===== src/rtl/uart_instr_assembler.sv =====
// uart_instr_assembler: packs UART bytes (first byte = MSB) into INSTR_BYTES-wide
// words, queues them in a show-ahead FIFO with a valid/ready handshake, drops
// partial words that stall past TIMEOUT_CLKS, and exports the last byte.
// Optional byte echo to UART_TX is built only when UART_ECHO_EN is defined.
module uart_instr_assembler #(
  parameter int INSTR_BYTES  = 4,
  parameter int FIFO_DEPTH   = 8,
  parameter int TIMEOUT_CLKS = 1000
) (
  input  logic                            i_Clk,
  input  logic                            i_Rst_L,
  input  logic                            i_RX_DV,
  input  logic [7:0]                      i_RX_Byte,
  output logic [8*INSTR_BYTES-1:0]        o_Instr,
  output logic                            o_Instr_Valid,
  input  logic                            i_Instr_Ready,
  output logic [$clog2(FIFO_DEPTH):0]     o_Fill,
  output logic                            o_Overflow,
  output logic                            o_Frame_Err,
  input  logic                            i_Clear_Err,
  output logic [7:0]                      o_Last_Byte,
  input  logic                            i_TX_Done,
  output logic                            o_TX_DV,
  output logic [7:0]                      o_TX_Byte,
  output logic                            o_Echo_Drop
);

  localparam int WORD_W = 8 * INSTR_BYTES;
  localparam int PTR_W  = $clog2(FIFO_DEPTH);
  localparam int FILL_W = PTR_W + 1;
  localparam int CNT_W  = $clog2(INSTR_BYTES) + 1;
  localparam int TMR_W  = (TIMEOUT_CLKS > 0) ? $clog2(TIMEOUT_CLKS + 1) : 1;
  localparam bit TMO_EN = (TIMEOUT_CLKS > 0);

  typedef enum logic {IDLE, ASSEMBLE} state_t;

  state_t              state, state_n;
  logic [CNT_W-1:0]    count, count_n, base_count;
  logic [WORD_W-1:0]   shift, shift_n, base_shift, next_word;
  logic [TMR_W-1:0]    timer, timer_n;
  logic                timeout;
  logic                push_req, push_ok, pop, full;
  logic                ovf_set, frame_set;

  logic [WORD_W-1:0]   mem [FIFO_DEPTH];
  logic [PTR_W-1:0]    wr_ptr, rd_ptr;
  logic [FILL_W-1:0]   fill;

  assign timeout = TMO_EN && (state == ASSEMBLE) && (timer >= TMR_W'(TIMEOUT_CLKS));
  assign full    = (fill == FILL_W'(FIFO_DEPTH));
  assign pop     = o_Instr_Valid && i_Instr_Ready;
  assign push_ok = push_req && (!full || pop);
  assign ovf_set = push_req && full && !pop;

  // Assembler state register: byte count, shift register and inter-byte timer.
  always_ff @(posedge i_Clk or negedge i_Rst_L) begin
    if (!i_Rst_L) begin
      state <= IDLE;
      count <= '0;
      shift <= '0;
      timer <= '0;
    end else begin
      state <= state_n;
      count <= count_n;
      shift <= shift_n;
      timer <= timer_n;
    end
  end

  // Next-state: a timeout clears the partial word first, so a byte in the same
  // cycle becomes byte 0 of a fresh word.
  always_comb begin
    state_n    = state;
    count_n    = count;
    shift_n    = shift;
    timer_n    = timer;
    push_req   = 1'b0;
    frame_set  = 1'b0;
    base_count = count;
    base_shift = shift;
    if (timeout) begin
      base_count = '0;
      base_shift = '0;
      frame_set  = 1'b1;
      state_n    = IDLE;
      count_n    = '0;
      shift_n    = '0;
      timer_n    = '0;
    end else if (state == ASSEMBLE) begin
      timer_n = timer + TMR_W'(1);
    end
    next_word = (base_shift << 8) | WORD_W'(i_RX_Byte);
    if (i_RX_DV) begin
      timer_n = '0;
      if (base_count == CNT_W'(INSTR_BYTES - 1)) begin
        push_req = 1'b1;
        count_n  = '0;
        shift_n  = '0;
        state_n  = IDLE;
      end else begin
        count_n = base_count + CNT_W'(1);
        shift_n = next_word;
        state_n = ASSEMBLE;
      end
    end
  end

  // Word FIFO: push of the completed word, pop on handshake, full push+pop keeps fill.
  always_ff @(posedge i_Clk or negedge i_Rst_L) begin
    if (!i_Rst_L) begin
      for (int i = 0; i < FIFO_DEPTH; i++) mem[i] <= '0;
      wr_ptr <= '0;
      rd_ptr <= '0;
      fill   <= '0;
    end else begin
      if (push_ok) begin
        mem[wr_ptr] <= next_word;
        wr_ptr      <= wr_ptr + PTR_W'(1);
      end
      if (pop) rd_ptr <= rd_ptr + PTR_W'(1);
      case ({push_ok, pop})
        2'b10:   fill <= fill + FILL_W'(1);
        2'b01:   fill <= fill - FILL_W'(1);
        default: fill <= fill;
      endcase
    end
  end

  assign o_Instr       = mem[rd_ptr];
  assign o_Instr_Valid = (fill != '0);
  assign o_Fill        = fill;

  // Sticky error flags and display byte; a set in the clearing cycle wins.
  always_ff @(posedge i_Clk or negedge i_Rst_L) begin
    if (!i_Rst_L) begin
      o_Overflow  <= 1'b0;
      o_Frame_Err <= 1'b0;
      o_Last_Byte <= '0;
    end else begin
      o_Overflow  <= ovf_set   | (o_Overflow  & ~i_Clear_Err);
      o_Frame_Err <= frame_set | (o_Frame_Err & ~i_Clear_Err);
      if (i_RX_DV) o_Last_Byte <= i_RX_Byte;
    end
  end

`ifdef UART_ECHO_EN
  logic       echo_vld, tx_busy, launch;
  logic [7:0] echo_byte;

  assign launch    = echo_vld && !tx_busy;
  assign o_TX_DV   = launch;
  assign o_TX_Byte = launch ? echo_byte : 8'h00;

  // One-entry echo buffer; a slot freed by a launch can take a new byte that cycle.
  always_ff @(posedge i_Clk or negedge i_Rst_L) begin
    if (!i_Rst_L) begin
      echo_vld    <= 1'b0;
      echo_byte   <= '0;
      tx_busy     <= 1'b0;
      o_Echo_Drop <= 1'b0;
    end else begin
      if (i_RX_DV && (!echo_vld || launch)) begin
        echo_vld  <= 1'b1;
        echo_byte <= i_RX_Byte;
      end else if (launch) begin
        echo_vld <= 1'b0;
      end
      if (launch)         tx_busy <= 1'b1;
      else if (i_TX_Done) tx_busy <= 1'b0;
      o_Echo_Drop <= (i_RX_DV && echo_vld && !launch) | (o_Echo_Drop & ~i_Clear_Err);
    end
  end
`else
  logic unused_tx_done;
  assign unused_tx_done = i_TX_Done;
  assign o_TX_DV        = 1'b0;
  assign o_TX_Byte      = 8'h00;
  assign o_Echo_Drop    = 1'b0;
`endif

endmodule


===== config.mk =====
export PLATFORM = ihp-sg13g2
export DESIGN_NAME = uart_instr_assembler
export DESIGN_NICKNAME = d
export VERILOG_FILES = /design/src/rtl/uart_instr_assembler.sv
export SDC_FILE = /design/constraint.sdc
export NUM_CORES = 1
export LEC_CHECK = 0
export BUFFER_PORTS_ARGS = -buffer_cell sg13g2_buf_2
export CORE_AREA = 20 20 298 301
export CTS_BUF_LIST = sg13g2_buf_16
export CTS_CLUSTER_DIAMETER = 30
export DETAILED_ROUTE_END_ITERATION = 10
export DIE_AREA = 0 0 318 321
export PLACE_DENSITY = 0.55
export SLEW_MARGIN = 20
export SYNTH_ARGS = -nofsm -noshare
export SYNTH_HDL_FRONTEND = slang
export SYNTH_SLANG_ARGS = --single-unit

===== constraint.sdc =====
create_clock -name i_Clk -period 1.36 [get_ports i_Clk]
set_input_delay 0.272 -clock i_Clk [delete_from_list [all_inputs] [get_ports i_Clk]]
set_output_delay 0.272 -clock i_Clk [all_outputs]
set_load 0.02 [all_outputs]

### After elaboration in Yosys (flattened, before gate mapping)

Cells that the tools add are included.

| storage, ports and cells | value |
|---|---|
| bits in registers | 314 |
| bits in latches | 0 |
| memory bits (writable) | 0 |
| memory bits (read-only) | 0 |
| input bits | 14 |
| output and inout port bits | 57 |
| word-level logic and storage cells | 75 |
| memories | 0 |

| operators by class | value |
|---|---|
| $add $sub $neg | 6 |
| multiply operators | 0 |
| div/mod/pow operators | 0 |
| $lt $le $gt $ge | 4 |
| equality and inequality tests | 4 |
| shifts and indexed selects | 0 |
| mux-type cells | 22 |
| bitwise operators | 8 |
| reduce and logical (&&, ||, !) cells | 13 |

Operators by type and width:

| kind | count |
|---|---|
| bitwise mux 256 bit | 1 |
| binary-select mux 32 bit (select 3 bit) | 1 |
| demux 32 bit (select 3 bit) | 1 |
| two-way mux 32 bit | 3 |
| two-way mux 24 bit | 3 |
| OR 32 x 8 -> 32 bit | 1 |
| two-way mux 10 bit | 3 |
| adder 10 x 1 -> 10 bit, second input constant | 1 |
| greater-or-equal comparator 10 bit, second input constant | 1 |
| adder 3 x 1 -> 3 bit, second input constant | 3 |
| two-way mux 3 bit | 3 |
| greater-or-equal comparator 4 bit, second input constant | 2 |
| NOT 3 -> 4 bit | 2 |
| case mux 4 bit (2 select lines) | 1 |
| logical AND 1 bit | 6 |
| two-way mux 1 bit | 6 |
| adder 4 x 1 -> 4 bit, second input constant | 1 |
| equality test 4 bit, second input constant | 1 |
| less-than comparator 4 x 1 -> 1 bit, second input constant | 1 |
| nonzero test 2 bit | 2 |
| nonzero test 4 bit | 1 |
| subtractor 4 x 1 -> 4 bit, second input constant | 1 |
| equality test 3 x 2 -> 1 bit, second input constant | 1 |
| nonzero test 3 bit | 1 |
| other kinds (7) | 10 |

### Depth between registers and ports, before layout

Gate-level depths: netlist of the first run.

| logic depth | value |
|---|---|
| word-level depth | 9 |
| mapped depth | 10 |
| mapped depth without buffers | 5 |

### Worst setup path after synthesis of the first run

Ideal clock, no wire load.

| timing | value |
|---|---|
| kind | reg2out |
| from | reg rd_ptr[0] |
| to | out o_Instr[10] |
| data arrival time | 1,114 ps |
| data required time | 1,088 ps |
| slack | -26 ps |
| stages on the path, launching flop included | 6 |
| buffers on the path | 3 |
| path through | dfrbpq_1 -> buf_1 -> buf_2 -> buf_2 -> mux4_1 -> mux2_1 |

| on the way | value |
|---|---|
| word-level cells in the longest chain between the ends | 4 |

Ends and longest elaborated chain:

| item | RTL line | RTL |
|---|---|---|
| from (decl) | 46 | `logic [PTR_W-1:0] wr_ptr, rd_ptr;` |
| from (signal assigned) | 120 | `if (pop) rd_ptr <= rd_ptr + PTR_W'(1);` |
| NOT 3 -> 4 bit (implied by the code) | 129 | `assign o_Instr = mem[rd_ptr];` |
| binary-select mux 32 bit (select 3 bit) | 129 |  |
| two-way mux 32 bit (implied by the code) (2 in series) | 129 |  |
| to (decl) | 14 | `output logic [8*INSTR_BYTES-1:0] o_Instr,` |

Every way passes these cells. The select of a mux whose other input is x is not followed.

### Final worst setup path of the first run

| timing | value |
|---|---|
| from | reg rd_ptr[0] |
| to | out o_Instr[21] |

Same word-level chain as after synthesis.

==> results.md, run 1 <==
- Maximum level of the CTS H-tree: 4
- Initial DRC Count: about 400
- Setup violators final: 33
- Routed Metal2 length: 28800 um
- Top post-synthesis cells by area: dfrbpq_1 58%, mux4_1 9.1%, o21ai_1 7.1%, mux2_1 7.1%, nand2_1 6.6%
- Cells after Synth: between 1k and 1.5k
- Rel. slew slack: roughly 90%
- Final min period: between 1.5 and 2 ns
- Setup CP Type: flip-flop to output pin
- Failing checks: max-fanout violations, negative setup slack
- TNS Setup: -6.02 ns
- CP Max Fanout: 8
- Tap cells: 0
- Drt pass-1 iters: 4
- #FFs+latches synth: between 300 and 400
- Fmax: about 630 MHz
- Sequential element share of the synthesized area: 57.6%
- Total track usage: slightly below 7%
- Synth warnings: 1
- DR vias: between 10k and 15k
- Synth area leader: dfrbpq_1
- Clock power frac: roughly two fifths
- CP endpoint: o_Instr[21]
- Setup WS post-layout: -0.232 ns
- Reg2reg path depth: 10
- DR WL Metal3: about 24000 um
- Most frequent cells in the layout: 313 x dfrbpq_1, 210 x o21ai_1, 168 x nand2_1, 168 x buf_16, 127 x buf_1
- Area delta synth->final: 42.1%
- Synth unique cells: 37
- Worst R2R Start: timer[5]
- CP startpoint: rd_ptr[0]
- HPWL Detailed: between 30000 and 40000 um
- Largest net degree at the start of global routing: 17
- Design area: 37900 sq um
- Final Cycle Share: 117%
- First-pass GRT wire length: slightly above 80000 um
- Worst setup skew after layout: around 0.0085 ns
- Pint: about 0.037 W
- Port Buffers: 59
- Vias in the first global route: between 10k and 15k
- TritonCTS clock tree: done
- Max Cap Violations: 0
- Flop2flop setup slack: 0 ns
- Die Span Y: approximately 320 um
- Crit end category: output pin
- Post-Syn Area: approximately 27000 sq um
- Die Area: roughly 100000 sq um
- Slew Limit Fails: 0
- Fraction of layout cells with a size suffix above 1: a little under a third
- Min-Delay Path Class: input pin to flip-flop
- Routed len/inst: between 30 and 40 um
- Root Driver: buf_16
- Core Region: between 70000 and 80000 sq um
- Final #Nets: roughly 1.6k
- Post-DP Area: a little under 30000 sq um
- Lkg Pwr: 2830 nW
- Clock Latency Late Sink: about 0.33 ns
- Outcome: complete, but fails checks
- Sequential share of power: around two fifths
- CP arrival: 1.32 ns
- Num CTS Buffers: 115
- RSZ-0062 raised after global routing: yes
- Hold-fix buffers, CTS: 0
- Clk sinks: roughly 310
- Clock-pin slew on the worst setup and hold paths: roughly 0.020 ns
- WHS Path Cells: 2
- Critical Path RT: ~1.1 ns
- DRC: 0
- Commonest non-fill, non-tap cell in the layout: dfrbpq_1
- VDD IR-drop max: 0.0159 V
- Net Sw Frac: between 20 and 25%
- Combinational Power Share: between 20 and 25%
- Pins over their fanout limit: 1
- Fillers: 4039
- Synth top area share: approximately 58%
- Die W: 318 um
- FF-to-FF End: mem[215]
- Final WL: about 53000 um
- Pwr/cell area: approximately 1300 nW/um^2
- Worst-Margin Slew: 0.256 ns
- Hold Vio Cnt, Final: 0
- Antenna violations before repair: 0
- Post-DRT Antenna Nets: 0
- Routed wl Metal4: roughly 550 um
- Cell Rows: 73
- Sw power: ~0.010 W
- Startpoint class of the critical path: flip-flop
- Grt total ovfl: 0
- Via density: approximately 6.2
- Initial Util: 34.9%
- Syn avg cell area: between 20 and 25 sq um
- Antenna Cells: 0
- Final GP Congestion: around 0.5
- I/O pin cnt: 71
- CTS max path bufs: 3
==> power groups by stage <==
stage                     Clock [W]  Sequential (W)  Combinational [W]
after global routing         0.0194          0.0185             0.0116
after floorplan                   0          0.0179            0.00656
after detailed placement          0          0.0183            0.00927
after global placement            0          0.0182            0.00917
final                        0.0188          0.0183             0.0107
after CTS                    0.0189          0.0182             0.0100
==> critical path: stages (launching register included) <==
cell and delay (ns):
dfrbpq_2 0.26, buf_16 0.13, buf_16 0.09, mux4_1 0.25, mux2_2 0.17, buf_8 0.09
==> worst min path at each step <==
stage | startpoint | to | slack [ns]
floorplan | mem[168] | mem[168] | 0.26
global placement | mem[77] | mem[77] | 0.27
detailed placement | mem[78] | mem[78] | 0.28
CTS | i_Clear_Err | o_Frame_Err | 0.07
global route | i_Clear_Err | o_Frame_Err | 0.06
finish | i_Clear_Err | o_Frame_Err | 0.10
==> cells in the mapped netlist, drive strengths merged <==
cell type / n
buf: 133
nor2b: 4
nor4: 1
or2: 1
and4: 5
nand4: 12
and3: 4
a21o: 1
a221oi: 3
nand3b: 4
inv: 12
and2: 5
nand3: 31
xor2: 2
o21ai: 210
nor2: 14
or3: 1
dfrbpq: 314
mux4: 64
tielo: 1
a21oi: 28
mux2: 104
or4: 2
a22oi: 2
nor3: 6
nand2b: 4
nand2: 251
xnor2: 10
==> sequential cells by signal, indices dropped and copies added (netlist names) <==
| name | count |
|---|---|
| wr_ptr | 3 |
| o_Fill | 4 |
| count | 3 |
| o_Last_Byte | 8 |
| rd_ptr | 3 |
| state | 1 |
| shift | 24 |
| o_Frame_Err | 1 |
| timer | 10 |
| o_Overflow | 1 |
| mem | 256 |
==> cell families after synthesis <==
kind of cell | Yosys count | synth area share (%)
flip-flops | 314 | 57.6
AND/OR/NAND/NOR | 345 | 10.5
AO/OA/AOI/OAI | 244 | 8.42
buffers and inverters | 145 | 6.59
multiplexers | 168 | 16.2
other | 1 | 0.0272
XOR/XNOR | 12 | 0.653
==> through the flow <==
| step | instances | utilization [%] | total power, W | hold slack [ns] | setup WS (ns) |
|---|---|---|---|---|---|
| 2_1_floorplan | 1238 | - | 0.0244 | 0.262 | -0.0262 |
| 3_3_place_gp | 1427 | 37.8 | 0.0274 | 0.271 | -0.215 |
| 3_5_place_dp | 1428 | 37.8 | 0.0275 | 0.276 | -0.190 |
| 4_1_cts | 1640 | 46.9 | 0.0472 | 0.0673 | -0.282 |
| 5_1_grt | 1682 | 49.5 | 0.0495 | 0.0590 | -0.322 |
| 6_report | 1682 | 49.5 | 0.0478 | 0.104 | -0.232 |
==> what timing repair did <==
item                       4_1_cts  5_1_grt
pin swaps                        4       17
setup buffers                    9       43
cloned                           0        0
setup endpoints to repair      102      198
gates resized for setup         45      204
==> layout make-up <==
cell class | instances | area, sq um | share of cell area, %
clock buffer | 129 | 5850 | 15.4
clock inverter | 74 | 562 | 1.48
tie | 10 | 72.6 | 0.191
multi-input combinational | 769 | 9830 | 25.9
timing repair buffer | 374 | 6160 | 16.2
inverter | 12 | 65.3 | 0.172
sequential | 314 | 15400 | 40.6
==> metal layers <==
layer / share of wire (%) / global-route usage, %
Metal5: 0.0075 / 0
Metal3: 45 / 11.1
Metal4: 1.0 / 0.00836
Metal2: 54 / 16.3
No activity file was read; power rests on OpenSTA's default activity.
==> inputs of run 2 (changes only) <==
- CORE_AREA: 20 20 298 301 -> 20 20 265 268
- DIE_AREA: 0 0 318 321 -> 0 0 285 288
- PLACE_DENSITY: 0.55 -> 0.68
==> results.md, run 2 (same netlist as run 1, synthesis figures left out) <==
- I/O pin cnt: 71
- Setup CP Type: flip-flop to output pin
- Final #Nets: around 1.6k
- Num CTS Buffers: around 110
- Maximum level of the CTS H-tree: 4
- DR vias: between 10k and 15k
- Slowest cell on crit path: dfrbpq_1
- Biggest regs: mem x256, shift x24, timer x10
- Pins over their fanout limit: 1
- Root Driver: buf_16
- Startpoint class of the critical path: flip-flop
- Max Cap Violations: 0
- Die Area: approximately 82000 sq um
- Routed len/inst: 38.9 um
- Setup WS post-layout: -0.234 ns
- Initial DRC Count: about 980
- Antenna violations before repair: 0
- CP arrival: around 1.3 ns
- Critical Path RT: around 1.1 ns
- TritonCTS clock tree: done
- CP Max Fanout: 8
- Slew Limit Fails: 0
- Fillers: 2379
- CTS max path bufs: 3
- Final cell utilization of the core: about 64%
- Ordered cell list for the critical path: buf_4, buf_4, mux4_1, mux2_2, buf_8
- Initial Util: 45.1%
- Worst-Margin Slew: between 0.2 and 0.3 ns
- Grt total ovfl: 0
- Design area: ~38000 sq um
- HPWL Detailed: 35700 um
- Antenna Cells: 0
- Clk sinks: approximately 310
- Most used cell, CP: buf_4
- Largest register FFs: 256
- Clock-pin slew on the worst setup and hold paths: ~0.02 ns
- Largest Register: mem
- Via density: just over 7
- Post-Route Hold Slack: 0.143 ns
- Largest net degree at the start of global routing: 17
- Tap cells: 0
- Worst setup skew after layout: 0.0445 ns
- Setup violators final: between 100 and 150
- Core Region: between 50000 and 60000 sq um
- Lkg Pwr: 1800 nW
- Crit end category: output pin
- Die W: 285 um
- Multi-input gate area: between 9000 and 10000 sq um
- Area delta synth->final: 42.7%
- Fmax: between 600 and 700 MHz
- Rel. slew slack: ~89%
- Final GP Congestion: around 0.48
- Total track usage: between 8 and 9%
- First-pass GRT wire length: around 83000 um
- Post-DP Area: between 20000 and 30000 sq um
- DRC: 0
- Min-Delay Path Class: input pin to flip-flop
- Fraction of layout cells with a size suffix above 1: between 30% and 40%
- Hold Vio Cnt, Final: 0
- Most frequent cells in the layout: 308 x dfrbpq_1, 210 x o21ai_1, 178 x buf_16
- Drt pass-1 iters: 5
- Clock Latency Late Sink: approximately 0.34 ns
- Sequential Area: between 15000 and 20000 sq um
- RSZ-0062 raised after global routing: yes
- CP max stage delay: 0.26 ns
- Post-DRT Antenna Nets: 0
- Vias in the first global route: around 11k
- Final Cycle Share: 117%
- Failing checks: max-fanout violations, negative setup slack
- CP bufs+invs: 3
- Final WL: 64600 um
- Top delay family on crit path: buffers and inverters
- Outcome: complete, but fails checks
- Port Buffers: 59
- Die Span Y: around 290 um
- Cell Rows: 64
- Pwr/cell area: ~1200 nW/um^2
- VDD IR-drop max: around 0.012 V
- Commonest non-fill, non-tap cell in the layout: dfrbpq_1
- Final min period: 1.59 ns
## run 2: cell types whose count changed in the layout (fill, tap and decap cells not counted), sizes merged
cell,change
dlygate4sd3,+1
buf,-10
inv,-11
## run 2: area by class of cell
class	count	area share (%)
inverter	12	0.171
sequential	314	40.4
multi-input combinational	769	26.2
clock inverter	63	1.18
clock buffer	116	13.8
timing repair buffer	378	18.1
tie	10	0.191
## run 2: metrics by stage
stage,TNS (ns),power (W),std cells,setup WS [ns]
finish,-9.20,0.0471,1662,-0.234
global route,-43.40,0.0483,1662,-0.458
CTS,-7.01,0.0453,1592,-0.263
detailed placement,-2.68,0.0273,1407,-0.0879
global placement,-0.897,0.0270,1407,-0.0560
floorplan,-0.525,0.0244,1238,-0.0262
## run 2: repair_timing
| item | CTS | global route |
|---|---|---|
| resized for setup | 56 | 306 |
| hold endpoints to repair | 0 | 1 |
| pin swaps | 1 | 51 |
| setup buffers | 6 | 76 |
| endpoints found under the setup margin | 59 | 276 |
| hold buffers | 0 | 1 |
## run 2: worst register-to-register path, stage delays in order (launching register included)
cell,delay (ns)
dfrbpq_1,0.26
nand3_1,0.14
a21oi_2,0.14
nand4_1,0.24
buf_2,0.16
buf_16,0.10
buf_16,0.08
buf_16,0.07
o21ai_1,0.13
## run 2: final timing paths
check                             start    endpoint  slack (ns)  cells past startpoint
max                           rd_ptr[1]  o_Instr[3]       -0.23                      5
min                        i_RX_Byte[2]     mem[66]        0.14                      2
max reg2reg                   wr_ptr[0]    mem[157]       -0.11                      8
min reg2reg                     mem[47]     mem[47]        0.28                      2
max in group asynchronous       i_Rst_L    mem[156]        0.62                      4
min in group asynchronous       i_Rst_L    mem[221]        0.23                      2
## run 2: power by group
| group | internal (W) | switching [W] | total (W) |
|---|---|---|---|
| Combinational | 0.00646 | 0.00476 | 0.0112 |
| Sequential | 0.0171 | 0.00151 | 0.0186 |
| Clock | 0.0126 | 0.00474 | 0.0173 |
## run 2: layer usage
metal	vias up	global-route usage (%)	wire (um)
Metal5	-	0	30
Metal4	6	0.0673	3250
Metal1	5435	-	-
Metal2	5789	21.8	36000
Metal3	482	13.3	25400
==> inputs of run 3 (changes only) <==
- ABC_AREA: unset -> 1
- CORE_AREA: 20 20 265 268 -> 20 20 263 266
- DIE_AREA: 0 0 285 288 -> 0 0 283 286
==> results.md, run 3 <==
- Critical Path RT: approximately 1.1 ns
- Post-DP Area: 29300 sq um
- DR vias: roughly 14k
- Synth unique cells: 32
- I/O pin cnt: about 70
- Largest Register: mem
- Final GP Congestion: about 0.5
- Final #Nets: 1942
- Die Span Y: 286 um
- TritonCTS clock tree: done
- Clock Latency Late Sink: 0.33 ns
- Fmax: 597 MHz
- RSZ-0062 raised after global routing: yes
- Vias in the first global route: about 13k
- Total track usage: approximately a tenth
- Num CTS Buffers: 106
- Worst setup skew after layout: 0.0112 ns
- Multi-input gate area: ~9700 sq um
- Max Cap Violations: 0
- Cell Rows: 64
- Hold-fix buffers, CTS: 0
- Setup CP Type: flip-flop to output pin
- Root Driver: buf_16
- Synth area leader: dfrbpq_1
- Hold Path Sink: o_Frame_Err
- Crit end category: output pin
- Syn avg cell area: approximately 17 sq um
- Clock-pin slew on the worst setup and hold paths: about 0.020 ns
- Largest register FFs: roughly 260
- Fraction of synthesized cell area in xor and xnor cells: less than 1%
- Synth top cells by count: 314 x dfrbpq_1, 264 x nand2_1, 254 x o21ai_1, 115 x a21oi_1, 108 x nor2_1
- Count leader, synth: dfrbpq_1
- Slew Limit Fails: 0
- Mux contribution to synthesized area: roughly 1.7%
- Combinational Power Share: a little over a quarter
- Most frequent cells in the layout: 311 x dfrbpq_1, 254 x o21ai_1, 204 x buf_16
- Tot Pwr: approximately 0.05 W
- Pint: ~0.036 W
- Maximum level of the CTS H-tree: 4
- Hold Vio Cnt, Final: 0
- Sequential Area: around 15000 sq um
- Port Buffers: 59
- Top post-synthesis cells by area: dfrbpq_1 59%, o21ai_1 8.8%, nand2_1 7.3%, a21oi_1 4.0%, nor2_1 3.0%
- Drt pass-1 iters: 4
- Reg2reg path depth: 11
- Pins over their fanout limit: 1
- Lkg Pwr: about 1700 nW
- Clock power frac: between 30% and 40%
- Largest net degree at the start of global routing: 17
- VDD IR-drop max: approximately 0.026 V
- Design area: between 30000 and 40000 sq um
- Setup WS post-layout: -0.315 ns
- Post-synthesis simple-gate area fraction: between 10% and 20%
- DRC: 0
- Initial DRC Count: around 1.2k
- Min-Delay Path Class: input pin to flip-flop
- Core Region: 58600 sq um
- Outcome: complete, but fails checks
- Sequential element share of the synthesized area: between 50% and 60%
- HPWL Detailed: about 39000 um
- Tap cells: 0
- Die W: approximately 280 um
- Startpoint class of the critical path: flip-flop
- Post-Syn Area: around 26000 sq um
- Dominant synthesized flop cell: dfrbpq_1
- Clk sinks: between 300 and 400
- Sequential share of power: 38.3%
- Fraction of layout cells with a size suffix above 1: 36.7%
- #FFs+latches synth: between 300 and 400
- CP arrival: approximately 1.4 ns
- Pwr/cell area: approximately 1200 nW/um^2
- CTS max path bufs: 3
- Area delta synth->final: 51.9%
- Rel. slew slack: 88.8%
- Final Cycle Share: 123%
- Worst R2R Start: count[1]
- Final WL: 70400 um
- Flop2flop setup slack: -0.11 ns
- Die Area: just over 80000 sq um
- Fillers: approximately 2.3k
- Final min period: roughly 1.7 ns
- Antenna violations before repair: 0
- Initial Util: about 45%
- Cells after Synth: around 1.5k
- Sw power: between 0.01 and 0.015 W
- HP Start: i_Clear_Err
- Via density: approximately 6.9
- Net Sw Frac: a little over a quarter
- Worst-Margin Slew: between 0.2 and 0.3 ns
- FF-to-FF End: mem[86]
- Compound-Gate Fraction of Synth Area: about a fifth
- Setup violators final: between 200 and 250
- Commonest non-fill, non-tap cell in the layout: dfrbpq_1
- Synth warnings: 1
- Failing checks: max-fanout violations, negative setup slack
- Routed len/inst: 35.3 um
- TNS Setup: -16.89 ns
- Largest family of logic cells by synthesized area: compound AO/OA/AOI/OAI gates
- Antenna Cells: 0
- Post-DRT Antenna Nets: 0
- Synth top area share: 58.6%
- First-pass GRT wire length: around 90000 um
- Biggest regs: mem x256, shift x24, timer x10
- WHS Path Cells: 2
- Grt total ovfl: 0
- CP Max Fanout: 7
-- run 3: cell count changes after synthesis, moves of 44 or more --
cell	delta
inv_1	+80
a221oi_1	+44
mux2_1	-79
a21oi_1	+89
mux4_1	-64
nor2_1	+95
o21ai_1	+44
-- run 3: kinds of logic (layout without fill, tap and decap cells) --
logic type             Yosys count  in the layout
XOR/XNOR                        11             11
AO/OA/AOI/OAI                  491            491
flip-flops                     314            314
AND/OR/NAND/NOR                430            430
multiplexers                    25             25
buffers and inverters          231            714
other                            1             10
-- run 3: worst max-delay path, stage by stage (launching register included) --
cell	delay [ns]
dfrbpq_2	0.26
buf_8	0.12
buf_16	0.08
mux2_1	0.17
a221oi_1	0.18
a22oi_1	0.14
buf_2	0.13
-- run 3: layout make-up --
type | instances | area share, %
Tie cell | 10 | 0.182
Clock inverter | 60 | 1.12
Multi-Input combinational cell | 957 | 24.3
Inverter | 93 | 1.36
Timing Repair Buffer | 446 | 21.3
Clock buffer | 115 | 13.1
Sequential cell | 314 | 38.6
-- run 3: worst max-delay path by stage --
stage / startpoint / to / slack (ns) / cells after the start
2_1_floorplan: i_RX_DV / mem[24] / 0.02 / 12
3_3_place_gp: timer[3] / mem[244] / -0.06 / 10
3_5_place_dp: i_RX_DV / mem[108] / -0.17 / 11
4_1_cts: rd_ptr[0] / o_Instr[31] / -0.29 / 7
5_1_grt: rd_ptr[1] / o_Instr[0] / -0.43 / 7
6_report: rd_ptr[0] / o_Instr[5] / -0.32 / 6
-- run 3: repair_timing --
action / CTS / global route
endpoints found under the setup margin: 210 / 306
setup buffers: 33 / 33
pin swaps: 60 / 55
gates resized for setup: 186 / 335
-- run 3: power by group through the flow --
stage	registers (W)	logic [W]	clock network, W
detailed placement	0.0187	0.00989	0
global placement	0.0186	0.00968	0
floorplan	0.0184	0.00582	0
global route	0.0193	0.0145	0.0176
finish	0.0191	0.0135	0.0172
CTS	0.0187	0.0116	0.0170
-- run 3: per-stage QoR --
stage	setup WS [ns]	std cells	util, %	hold WS, ns
floorplan	0.0228	1512	-	0.265
global placement	-0.0607	1764	50.0	0.276
detailed placement	-0.168	1766	50.0	0.280
CTS	-0.292	1972	62.7	0.0933
global route	-0.435	1995	68.0	0.0977
finish	-0.315	1995	68.0	0.108
-- run 3: metal layers --
layer | vias to the layer above | global-route usage (%) | routed length [um]
Metal2 | 6698 | 24.4 | 37800
Metal5 | - | 0 | 58
Metal4 | 12 | 0.0752 | 5020
Metal1 | 6265 | - | -
Metal3 | 702 | 14.4 | 27600
